==> src/rtl/sbox_substitution_serial.sv <==
// DES S-box substitution stage, evaluated serially over several cycles.
// Registers x = expanded ^ round_key when a job is accepted, then evaluates
// SBOXES_PER_CYCLE S-boxes per RUN cycle until S1..S8 are done.
// Ports:
//   clk, reset          single clock, synchronous active-high reset
//   in_valid/in_ready   job handshake; expanded and round_key sampled on accept
//   expanded[1:48]      E-permutation output (bit 1 = MSB)
//   round_key[1:48]     round subkey (bit 1 = MSB)
//   out_valid/out_ready result handshake
//   sbox_out[1:32]      S1..S8 result, S1 in bits 1..4, pre-P-permutation
module sbox_substitution_serial #(
  parameter int unsigned SBOXES_PER_CYCLE = 1
) (
  input  logic        clk,
  input  logic        reset,
  input  logic        in_valid,
  output logic        in_ready,
  input  logic [1:48] expanded,
  input  logic [1:48] round_key,
  output logic        out_valid,
  input  logic        out_ready,
  output logic [1:32] sbox_out
);

  // Reject unsupported group sizes at elaboration.
  generate
    if (!(SBOXES_PER_CYCLE == 1 || SBOXES_PER_CYCLE == 2 ||
          SBOXES_PER_CYCLE == 4 || SBOXES_PER_CYCLE == 8)) begin : g_bad_param
      $error("sbox_substitution_serial: SBOXES_PER_CYCLE must be 1, 2, 4 or 8");
    end
  endgenerate

  localparam int unsigned NUM_SBOX = 8;
  localparam int unsigned IDX_W    = 4;
  localparam int unsigned X_W      = 48;
  localparam int unsigned OUT_W    = 32;

  typedef enum logic [1:0] {IDLE, RUN, DONE} state_e;

  // One row-major table per S-box: entry (row*16 + col) is nibble 0 at the MSB end.
  localparam logic [255:0] SBOX_TBL [NUM_SBOX] = '{
    256'hE4D12FB83A6C5907_0F74E2D1A6CB9538_41E8D62BFC973A50_FC8249175B3EA06D,
    256'hF18E6B34972DC05A_3D47F28EC01A69B5_0E7BA4D158C6932F_D8A13F42B67C05E9,
    256'hA09E63F51DC7B428_D709346A285ECBF1_D6498F30B12C5AE7_1AD069874FE3B52C,
    256'h7DE3069A1285BC4F_D8B56F03472C1AE9_A690CB7DF13E5284_3F06A1D8945BC72E,
    256'h2C417AB6853FD0E9_EB2C47D150FA3986_421BAD78F9C5630E_B8C71E2D6F09A453,
    256'hC1AF92680D34E75B_AF427C9561DE0B38_9EF528C3704A1DB6_432C95FABE17608D,
    256'h4B2EF08D3C975A61_D0B7491AE35C2F86_14BDC37EAF680592_6BD814A7950FE23C,
    256'hD2846FB1A93E50C7_1FD8A374C56B0E92_7B419CE206ADF358_21E74A8DFC90356B
  };

  // Row is the outer bit pair, column the inner four bits.
  function automatic logic [3:0] sbox_lookup(input logic [2:0] sel, input logic [5:0] six);
    logic [5:0] pos;
    pos = {six[5], six[0], six[4:1]};
    return SBOX_TBL[sel][8'(255 - 4 * int'(pos)) -: 4];
  endfunction

  state_e             state_q, state_d;
  logic [IDX_W-1:0]   idx_q, idx_d;
  logic [X_W-1:0]     x_q, x_d;
  logic [OUT_W-1:0]   sbox_q, sbox_d;
  logic               in_ready_q, in_ready_d;
  logic               out_valid_q, out_valid_d;
  logic [2:0]         grp;
  logic [5:0]         six;

  // Next-state and datapath update.
  always_comb begin
    state_d = state_q;
    idx_d   = idx_q;
    x_d     = x_q;
    sbox_d  = sbox_q;
    grp     = '0;
    six     = '0;
    unique case (state_q)
      IDLE: begin
        if (in_valid) begin
          x_d     = expanded ^ round_key;
          sbox_d  = '0;
          idx_d   = '0;
          state_d = RUN;
        end
      end
      RUN: begin
        // Group grp (0-based) occupies x bits counted from the MSB end.
        for (int unsigned k = 0; k < SBOXES_PER_CYCLE; k++) begin
          grp = idx_q[2:0] + 3'(k);
          six = x_q[6'(47 - 6 * int'(grp)) -: 6];
          sbox_d[5'(31 - 4 * int'(grp)) -: 4] = sbox_lookup(grp, six);
        end
        idx_d = idx_q + IDX_W'(SBOXES_PER_CYCLE);
        if (idx_d == IDX_W'(NUM_SBOX)) begin
          state_d = DONE;
        end
      end
      DONE: begin
        if (out_ready) begin
          state_d = IDLE;
        end
      end
      default: state_d = IDLE;
    endcase
    in_ready_d  = (state_d == IDLE);
    out_valid_d = (state_d == DONE);
  end

  // State and output registers.
  always_ff @(posedge clk) begin
    if (reset) begin
      state_q     <= IDLE;
      idx_q       <= '0;
      x_q         <= '0;
      sbox_q      <= '0;
      in_ready_q  <= 1'b1;
      out_valid_q <= 1'b0;
    end else begin
      state_q     <= state_d;
      idx_q       <= idx_d;
      x_q         <= x_d;
      sbox_q      <= sbox_d;
      in_ready_q  <= in_ready_d;
      out_valid_q <= out_valid_d;
    end
  end

  assign in_ready  = in_ready_q;
  assign out_valid = out_valid_q;
  assign sbox_out  = sbox_q;

endmodule
==> config.mk <==
export PLATFORM = asap7
export DESIGN_NAME = sbox_substitution_serial
export DESIGN_NICKNAME = d
export VERILOG_FILES = /design/src/rtl/sbox_substitution_serial.sv
export SDC_FILE = /design/constraint.sdc
export NUM_CORES = 1
export LEC_CHECK = 0
export BUFFER_PORTS_ARGS = -buffer_cell BUFx3_ASAP7_75t_R
export CELL_PAD_IN_SITES_DETAIL_PLACEMENT = 1
export CELL_PAD_IN_SITES_GLOBAL_PLACEMENT = 1
export CORE_MARGIN = 1.5
export CORE_UTILIZATION = 40
export CORNER = TC
export DETAILED_ROUTE_END_ITERATION = 8
export PLACE_DENSITY = 0.81
export SLEW_MARGIN = 20
export SYNTH_ARGS = -nofsm -noshare
export SYNTH_HDL_FRONTEND = slang
export SYNTH_SLANG_ARGS = --single-unit
==> constraint.sdc <==
# times in ps, capacitances in fF
create_clock -name clk -period 575 [get_ports clk]
set_input_delay 28.75 -clock clk [delete_from_list [all_inputs] [get_ports clk]]
set_output_delay 28.75 -clock clk [all_outputs]
set_load 2 [all_outputs]
==> results.yml, run 1 <==
synth:
  async_flop_share_pct: 0
  synth_cell_types: 39
  synth_flop_cell: "DFFHQNx1"
  seq_area_frac_synth_pct: 21.3
  syn-cell-area_um2: 72.6
  syn_avg_cell_area_um2: 0.119
  yosys_warnings: 1
  synthCells: 608
  synth-seq-cells: 53
cts:
  post_cts_resized: 0
  clock_sinks: 53
  numCtsBuffers: 5
  clock-root-buffer: "BUFx4"
  cts_tree: "done"
  cts_buffer_depth: 2
  h-tree-depth: 2
  worstSkewPairLatency_ps: 62
  clk_pin_slew_worst_paths_ps: 32
critical_path:
  crit-reg2reg-launch: "idx_q[0]"
  reg2reg_to: "sbox_out[23]"
  critPathLaunch: "idx_q[0]"
  crit_path_start_kind: "register"
  cp-end-kind: "register"
  worst_ep_arrival_time_ps: 605
  r2r_cells: 10
  cp_max_fo: 24
  worstPathRequired_ps: 623
  reg2reg_slack_ps: 18
  cp-endpoint: "sbox_out[23]"
  crit_type: "register to register"
placed_design:
  io_buffers: 81
  place.gp.congestion: 0.562
  dpl_cell_area_um2: 79.2
  hpwl_um: 1480
  post-place-ws_ps: 27.5
worst_hold_path:
  hp-class: "input port to register"
routing:
  route.m4.wl_um: 213
  first_pass_iters: 4
  dr.first_iter.drc_count: 151
  vias: 6037
  antenna_left: 0
  routedWlPerCell_um: 2.56
  via_per_inst: 7.94
  wl_m2_um: 685
  wirelength_um: 1950
  m3_length_um: 992
  drc_errors: 0
power_and_ir_drop:
  power_switching_share_pct: 29.3
  pwr_density_cell_nw_per_um2: 3050
  p_seq_share_pct: 49.1
  p_int_mw: 0.173
  clkPwrFrac_pct: 24.4
  ir_worst_vdd_mv: 1.22
  switching_power_mw: 0.0718
  comb_power_share_pct: 26.5
  leakagePower_nw: 79.7
  power_mw: 0.245
finish:
  area_growth_pct: 10.6
  drive_gt1_share_pct: 45.0
  antenna_cells: 0
  final_area_um2: 80.3
  num-nets-final: 761
  fillCellCount: 1189
  postLayoutCoreUtil_pct: 45.2
floorplan:
  rows: 49
  start_util_pct: 40.8
  chipWidth_um: 16.5
  io_pins: 134
  dieHeight_um: 16.5
  coreArea_um2: 178
  die_area_um2: 271
global_route:
  overflow: 0
  track_usage_pct: 8.56
  grt_pass1_wl_um: 2960
  first_global_vias: 5697
  grt_max_degree: 49
status:
  outcome: "finished, final reports clean"
sta:
  tns_ps: 0
  finalHoldViolations: 0
  fin_ws_ps: 18.2
  rsz0062_at_grt: "false"
  maxSlewViolCount: 0
  tightest_slew_ps: 226
  clock.fmax_mhz: 1800
  setup_viol: 0
  maxSlewHeadroom_pct: 29.5
  finClkSkew_ps: 4.58
  fin_crit_sh_pct: 96.8
  fin_crit_ps: 557
job:
  maxCapViolCount: 0
[cell usage after synthesis, types with 2 or more instances]
master / number / area [µm²]
AND2x2: 22 / 1.92
AND3x1: 18 / 1.57
AND4x1: 8 / 0.816
AO211x2: 4 / 0.933
AO21x1: 40 / 3.50
AO221x1: 10 / 1.46
AO22x1: 3 / 0.394
AO22x2: 2 / 0.292
AO31x2: 2 / 0.467
AO32x1: 5 / 0.583
AOI211x1: 4 / 0.700
AOI21x1: 14 / 1.63
AOI221x1: 2 / 0.408
BUFx2: 54 / 3.94
BUFx3: 9 / 0.787
BUFx4f: 3 / 0.350
BUFx6f: 3 / 0.437
DFFHQNx1: 53 / 15.5
INVx1: 40 / 1.75
NAND2x1: 54 / 4.72
NOR2x1: 15 / 1.31
OA211x2: 55 / 6.42
OA21x2: 33 / 3.37
OA221x2: 6 / 1.40
OA22x2: 6 / 0.875
OA31x2: 8 / 1.75
OA33x2: 2 / 0.292
OAI21x1: 10 / 1.17
OAI22x1: 4 / 0.583
OR2x2: 15 / 1.31
OR3x1: 47 / 4.11
OR4x1: 15 / 1.53
OR5x1: 4 / 0.467
XNOR2x2: 12 / 1.92
XOR2x2: 22 / 3.53
[sequential cells by signal, indices dropped and copies added (netlist names)]
name	cells
x_q	30
sbox_out	16
state_q	2
in_ready	1
idx_q	4
[cells by family after synthesis]
family                 synth area share (%)
AO/OA/AOI/OAI                          36.5
buffers and inverters                  10.0
AND/OR/NAND/NOR                        24.6
XOR/XNOR                               7.51
flip-flops                             21.3
other                                0.0602
[per-layer routing]
layer	up-vias	global-route usage, %	part of all wire (%)
M7	-	0	0
M6	0	0	0
M5	0	1.85	2.7
M4	63	2.84	11
M3	441	18.5	51
M2	3248	17.9	35
M1	2285	-	-
[stage by stage]
stage	std cells	hold slack, ps
6_report	760	5.84
5_1_grt	760	5.52
4_1_cts	760	7.61
3_5_place_dp	749	61.5
3_3_place_gp	749	58.9
2_1_floorplan	623	43.3
[cells in the final DEF (no fill, tap or decap), drive strengths merged]
cell,n
XOR2,22
AO31,2
AO22,5
OA31,8
AND4,8
OA221,6
AND2,22
TIELO,16
AO221,10
OA21,33
AO32,5
DFFHQN,53
AND3,18
AOI221,2
BUF,107
OAI21,10
AOI21,14
OR3,47
NAND2,54
INV,41
OR4,15
AND5,1
AOI22,1
NOR2,15
AOI211,4
OA211,55
OA33,2
AO21,40
OR2,15
OAI22,4
AO211,4
OA22,6
AO222,1
XNOR2,12
OR5,4
[final cells by class]
class | count | area (µm²) | area share [%]
multi-input cells | 445 | 49.9 | 62.1
flip-flops and latches | 53 | 15.5 | 19.2
repair buffers | 100 | 8.82 | 11.0
well taps | 98 | 2.86 | 3.56
inverters | 40 | 1.75 | 2.18
clock buffers | 7 | 0.744 | 0.926
tie cells | 16 | 0.700 | 0.871
clock inverters | 1 | 0.117 | 0.145
[timing repair]
item | 4_1_cts | 5_1_grt
setup buffers | 0 | 0
hold endpoints to repair | 7 | 0
hold buffers | 3 | 0
[power by group through the flow]
stage,Sequential (mW),Clock [mW],Combinational [mW]
after global routing,0.121,0.0637,0.0678
final,0.120,0.0599,0.0650
after CTS,0.121,0.0610,0.0647
after global placement,0.125,0,0.0635
after detailed placement,0.125,0,0.0643
after floorplan,0.124,0,0.0516
[critical path, cell delays in order, from the launching register on]
cell	delay [ps]
DFFHQNx1	86
INVx1	58
OR3x1	46
AO32x1	29
AO21x1	49
AO22x2	71
OA211x2	54
AO32x1	31
OR4x1	37
OA33x2	52
OAI21x1	18
[how the worst min path moves through the flow]
| stage | slack, ps | from | depth (start not counted) | to |
|---|---|---|---|---|
| after CTS | 8 | reset | 3 | sbox_out[25] |
| after floorplan | 43 | out_ready | 2 | state_q[1] |
| after global routing | 6 | reset | 3 | sbox_out[25] |
| after global placement | 59 | out_ready | 3 | state_q[1] |
| after detailed placement | 61 | out_ready | 3 | state_q[1] |
| final | 6 | reset | 3 | sbox_out[29] |
(Power assumes the default switching activity.)
==> inputs of run 2 (changes only) <==
--- a/config.mk
+++ b/config.mk
@@ -8,6 +8,7 @@
 export BUFFER_PORTS_ARGS = -buffer_cell BUFx3_ASAP7_75t_R
 export CELL_PAD_IN_SITES_DETAIL_PLACEMENT = 1
 export CELL_PAD_IN_SITES_GLOBAL_PLACEMENT = 1
+export CORE_ASPECT_RATIO = 1.2
 export CORE_MARGIN = 1.5
 export CORE_UTILIZATION = 40
 export CORNER = TC
==> constraint.sdc (replaced) <==
# times in ps, capacitances in fF
create_clock -name clk -period 575 [get_ports clk]
set_input_delay 28.75 -clock clk [delete_from_list [all_inputs] [get_ports clk]]
set_output_delay 28.75 -clock clk [all_outputs]
set_load 1 [all_outputs]
==> results.yml, run 2 (same netlist as run 1, synthesis figures left out) <==
routing:
  m3_length_um: 1000
  route.m4.wl_um: 178
  routedWlPerCell_um: 2.50
  via_per_inst: 7.71
  wl_m2_um: 680
  dr.max_layer_used: "M5"
  antenna_left: 0
  dr.first_iter.drc_count: 173
  drc_errors: 0
  first_pass_iters: 4
  wirelength_um: 1930
  vias: 5958
critical_path:
  cp_max_fo: 24
  reg2reg_slack_ps: 18
  cp-end-kind: "register"
  crit_path_start_kind: "register"
  r2r_cells: 10
  reg2reg_to: "sbox_out[23]"
  crit-reg2reg-launch: "idx_q[1]"
  cp_slowest_cell: "DFFHQNx1"
  path_cells: "INVx1 -> AND2x2 -> OR4x1 -> AO22x2 -> AO22x2 -> OA211x2 -> AO32x1 -> OR4x1 -> OA33x2 -> OAI21x1"
  slowest_delay_ps: 90
  worstPathRequired_ps: 624
  cp-endpoint: "sbox_out[23]"
  critPathLaunch: "idx_q[1]"
  crit_type: "register to register"
  worst_ep_arrival_time_ps: 606
finish:
  top_register: "x_q"
  final_area_um2: 81.1
  num-nets-final: 764
  layout_commonest_cell: "BUFx3"
  drive_gt1_share_pct: 45.3
  largest_register_ffs: 30
  final_cell_mix: "BUFx3, OA211x2, NAND2x1, DFFHQNx1, OR3x1"
  fillCellCount: 1174
  area_growth_pct: 11.6
  antenna_cells: 0
sta:
  tightest_slew_ps: 226
  fin_crit_ps: 557
  maxSlewHeadroom_pct: 29.5
  setup_viol: 0
  tns_ps: 0
  finClkSkew_ps: 5.08
  finalHoldViolations: 0
  clock.fmax_mhz: 1800
  fin_crit_sh_pct: 96.8
  rsz0062_at_grt: "false"
  maxSlewViolCount: 0
power_and_ir_drop:
  leakagePower_nw: 80.4
  power_mw: 0.246
  ir_worst_vdd_mv: 1.25
  pwr_density_cell_nw_per_um2: 3030
worst_hold_path:
  hold_path.startpoint: "reset"
  hp-class: "input port to register"
global_route:
  grt_pass1_wl_um: 2960
  track_usage_pct: 8.35
  grt_max_degree: 39
  first_global_vias: 5736
  overflow: 0
cts:
  postCtsHoldBufs: 3
  clock-root-buffer: "BUFx4"
  cts_tree: "done"
  cts_buffer_depth: 2
  post_cts_resized: 0
  clock_sinks: 53
  h-tree-depth: 2
  clk_pin_slew_worst_paths_ps: 34
  worstSkewPairLatency_ps: 63
  postCtsSetupBuffers: 0
  numCtsBuffers: 5
placed_design:
  place.gp.congestion: 0.569
  hpwl_um: 1490
  io_buffers: 81
  dpl_cell_area_um2: 79.8
floorplan:
  coreArea_um2: 179
  die_area_um2: 272
  rows: 54
  start_util_pct: 40.6
  io_pins: 134
  dieHeight_um: 17.8
  chipWidth_um: 15.3
status:
  outcome: "finished, final reports clean"
job:
  maxCapViolCount: 0
## run 2: cell types whose count changed in the layout (fill, tap and decap cells not counted), sizes merged
| cell | change |
|---|---|
| BUF | +1 |
| INV | +1 |
| CKINVDC | +1 |
## run 2: worst max-delay path, delay by kind of cell, from the launching register on
family          cells  cell delay (ps)
compound gates      6              266
simple gates        3              122
flops               1               90
buf+inv             1               52
## run 2: where the power goes
| part | leakage [nW] | internal, mW | switching [mW] |
|---|---|---|---|
| clock network | 1.06 | 0.0200 | 0.0412 |
| registers | 11.8 | 0.115 | 0.00482 |
| logic | 67.5 | 0.0343 | 0.0297 |
| total | 80.4 | 0.170 | 0.0757 |
## run 2: per-layer routing
| metal | track usage (%) | vias up |
|---|---|---|
| M2 | 17.3 | 3236 |
| M4 | 2.73 | 68 |
| M5 | 2.21 | 0 |
| M6 | 0 | 0 |
| M7 | 0 | - |
| M1 | - | 2291 |
| M3 | 18.1 | 363 |
## run 2: through the flow
stage	util, %	worst slack [ps]	hold slack (ps)	instances
CTS	45.4	30.2	5.17	773
global route	45.4	8.75	4.92	773
global placement	44.6	39.3	59.1	762
finish	45.4	18.1	6.57	773
floorplan	-	119	43.3	623
detailed placement	44.6	33.3	60.2	762
## run 2: cell type report
type                    count  area (µm²)  area share, %
inverters                  40        1.75           2.16
well taps                 108        3.15           3.89
clock inverters             3       0.525          0.648
repair buffers            103        9.08           11.2
clock buffers               5       0.510          0.630
multi-input cells         445        49.9           61.5
tie cells                  16       0.700          0.863
flip-flops and latches     53        15.5           19.1
## run 2: worst min-delay path by stage
| stage | endpoint | slack [ps] | cells after the start |
|---|---|---|---|
| floorplan | state_q[1] | 43 | 2 |
| global placement | state_q[1] | 59 | 3 |
| detailed placement | state_q[1] | 60 | 3 |
| CTS | sbox_out[25] | 5 | 3 |
| global route | sbox_out[21] | 5 | 3 |
| finish | sbox_out[25] | 7 | 3 |
==> inputs of run 3 (changes only) <==
--- a/config.mk
+++ b/config.mk
@@ -10,10 +10,10 @@
 export CELL_PAD_IN_SITES_GLOBAL_PLACEMENT = 1
 export CORE_ASPECT_RATIO = 1.2
 export CORE_MARGIN = 1.5
-export CORE_UTILIZATION = 40
+export CORE_UTILIZATION = 42
 export CORNER = TC
 export DETAILED_ROUTE_END_ITERATION = 8
-export PLACE_DENSITY = 0.81
+export PLACE_DENSITY = 0.84
 export SLEW_MARGIN = 20
 export SYNTH_ARGS = -nofsm -noshare
 export SYNTH_HDL_FRONTEND = slang
==> results.yml, run 3 (same netlist as run 1, synthesis figures left out) <==
floorplan:
  chipWidth_um: 15.0
  coreArea_um2: 168
  die_area_um2: 261
  start_util_pct: 43.2
  rows: 52
  dieHeight_um: 17.4
  io_pins: 134
job:
  maxCapViolCount: 0
critical_path:
  cp_slowest_cell: "DFFHQNx1"
  worstPathRequired_ps: 627
  cp-end-kind: "register"
  crit_buf_inv: 1
  crit_type: "register to register"
  path_cells: "INVx1 -> AND2x2 -> AO22x1 -> OA22x2 -> AO211x2 -> OR2x2 -> OA211x2 -> OA33x2 -> AOI211x1 -> OA31x2"
  slowest_delay_ps: 87
  worst_ep_arrival_time_ps: 612
  crit_path_start_kind: "register"
  cp_max_fo: 30
  cp_top_family: "compound AO/OA/AOI/OAI gates"
cts:
  clock_sinks: 53
  clock-root-buffer: "BUFx4"
  clk_pin_slew_worst_paths_ps: 37
  worstSkewPairLatency_ps: 64
  h-tree-depth: 2
  cts_buffer_depth: 2
  cts_tree: "done"
  post_cts_resized: 0
  numCtsBuffers: 5
finish:
  layout_commonest_cell: "BUFx3"
  largest_register_ffs: 30
  drive_gt1_share_pct: 45.3
  num-nets-final: 764
  fillCellCount: 1165
  antenna_cells: 0
  final_cell_mix: "BUFx3, OA211x2, NAND2x1, DFFHQNx1, OR3x1"
  top_register: "x_q"
  area_growth_pct: 11.6
sta:
  tightest_slew_ps: 227
  finClkSkew_ps: 6.40
  setup_viol: 0
  finalHoldViolations: 0
  maxSlewHeadroom_pct: 29.0
  rsz0062_at_grt: "false"
  fin_crit_ps: 560
  tns_ps: 0
  fin_crit_sh_pct: 97.4
  clock.fmax_mhz: 1780
  maxSlewViolCount: 0
routing:
  wirelength_um: 1920
  dr.first_iter.drc_count: 154
  first_pass_iters: 4
  wl_m2_um: 670
  route.m4.wl_um: 154
  via_per_inst: 7.90
  routedWlPerCell_um: 2.49
  vias: 6074
  m3_length_um: 1000
  drc_errors: 0
  antenna_left: 0
power_and_ir_drop:
  pwr_density_cell_nw_per_um2: 3030
  power_mw: 0.246
  leakagePower_nw: 80.8
  ir_worst_vdd_mv: 0.955
placed_design:
  place.gp.congestion: 0.573
  io_buffers: 81
  hpwl_um: 1490
global_route:
  first_global_vias: 5788
  overflow: 0
  grt_pass1_wl_um: 2980
  grt_max_degree: 49
  track_usage_pct: 8.69
worst_hold_path:
  hp-class: "input port to register"
status:
  outcome: "finished, final reports clean"
## run 3: worst paths after layout
path / startpoint / endpoint / slack [ps] / cells after the start
max: idx_q[0] / sbox_out[32] / 15 / 10
min: reset / sbox_out[25] / 6 / 3
max reg2reg: idx_q[0] / sbox_out[32] / 15 / 10
min reg2reg: sbox_out[23] / sbox_out[23] / 62 / 2
## run 3: metrics by stage
stage               util, %  cell area, µm²  worst slack, ps  cells  hold slack, ps
global placement       47.4            79.8             33.7    758            59.0
finish                 48.2            81.1             14.7    769            5.61
global route           48.2            81.1             3.16    769            3.84
floorplan                 -            73.3              119    623            43.3
CTS                    48.2            81.1             26.6    769            5.09
detailed placement     47.4            79.8             28.0    758            61.2
## run 3: power breakdown
group	leakage (nW)	switching (mW)	internal (mW)
combinational	67.9	0.0296	0.0344
sequential	11.8	0.00482	0.115
clock	1.06	0.0415	0.0201
total	80.8	0.0759	0.170
## run 3: routing by layer
metal  GRT usage, %  part of all wire (%)  up-vias
M5             2.96                   4.5        0
M2             17.5                    35     3314
M4             2.13                   8.0       76
M6                0                     0        0
M7                0                     0        -
M3             19.3                    52      393
M1                -                     -     2291
## run 3: worst register-to-register path, delay by kind of cell, from the launching register on
| kind | cells | stage delay (ps) |
|---|---|---|
| and+or+nand+nor | 2 | 98 |
| buffers and inverters | 1 | 65 |
| DFF | 1 | 87 |
| AOI/OAI and AO/OA | 7 | 298 |
## run 3: area by class of cell
| type | instances | area [µm²] | share of cell area (%) |
|---|---|---|---|
| Multi-Input combinational cell | 445 | 49.9 | 61.5 |
| Sequential cell | 53 | 15.5 | 19.1 |
| Timing Repair Buffer | 103 | 9.20 | 11.4 |
| Tap cell | 104 | 3.03 | 3.74 |
| Inverter | 40 | 1.75 | 2.16 |
| Tie cell | 16 | 0.700 | 0.863 |
| Clock inverter | 3 | 0.525 | 0.648 |
| Clock buffer | 5 | 0.510 | 0.630 |
## run 3: repair_timing
action,in CTS,in global routing
hold buffers,3,0
setup buffers,0,0
endpoints found under the hold margin,7,0
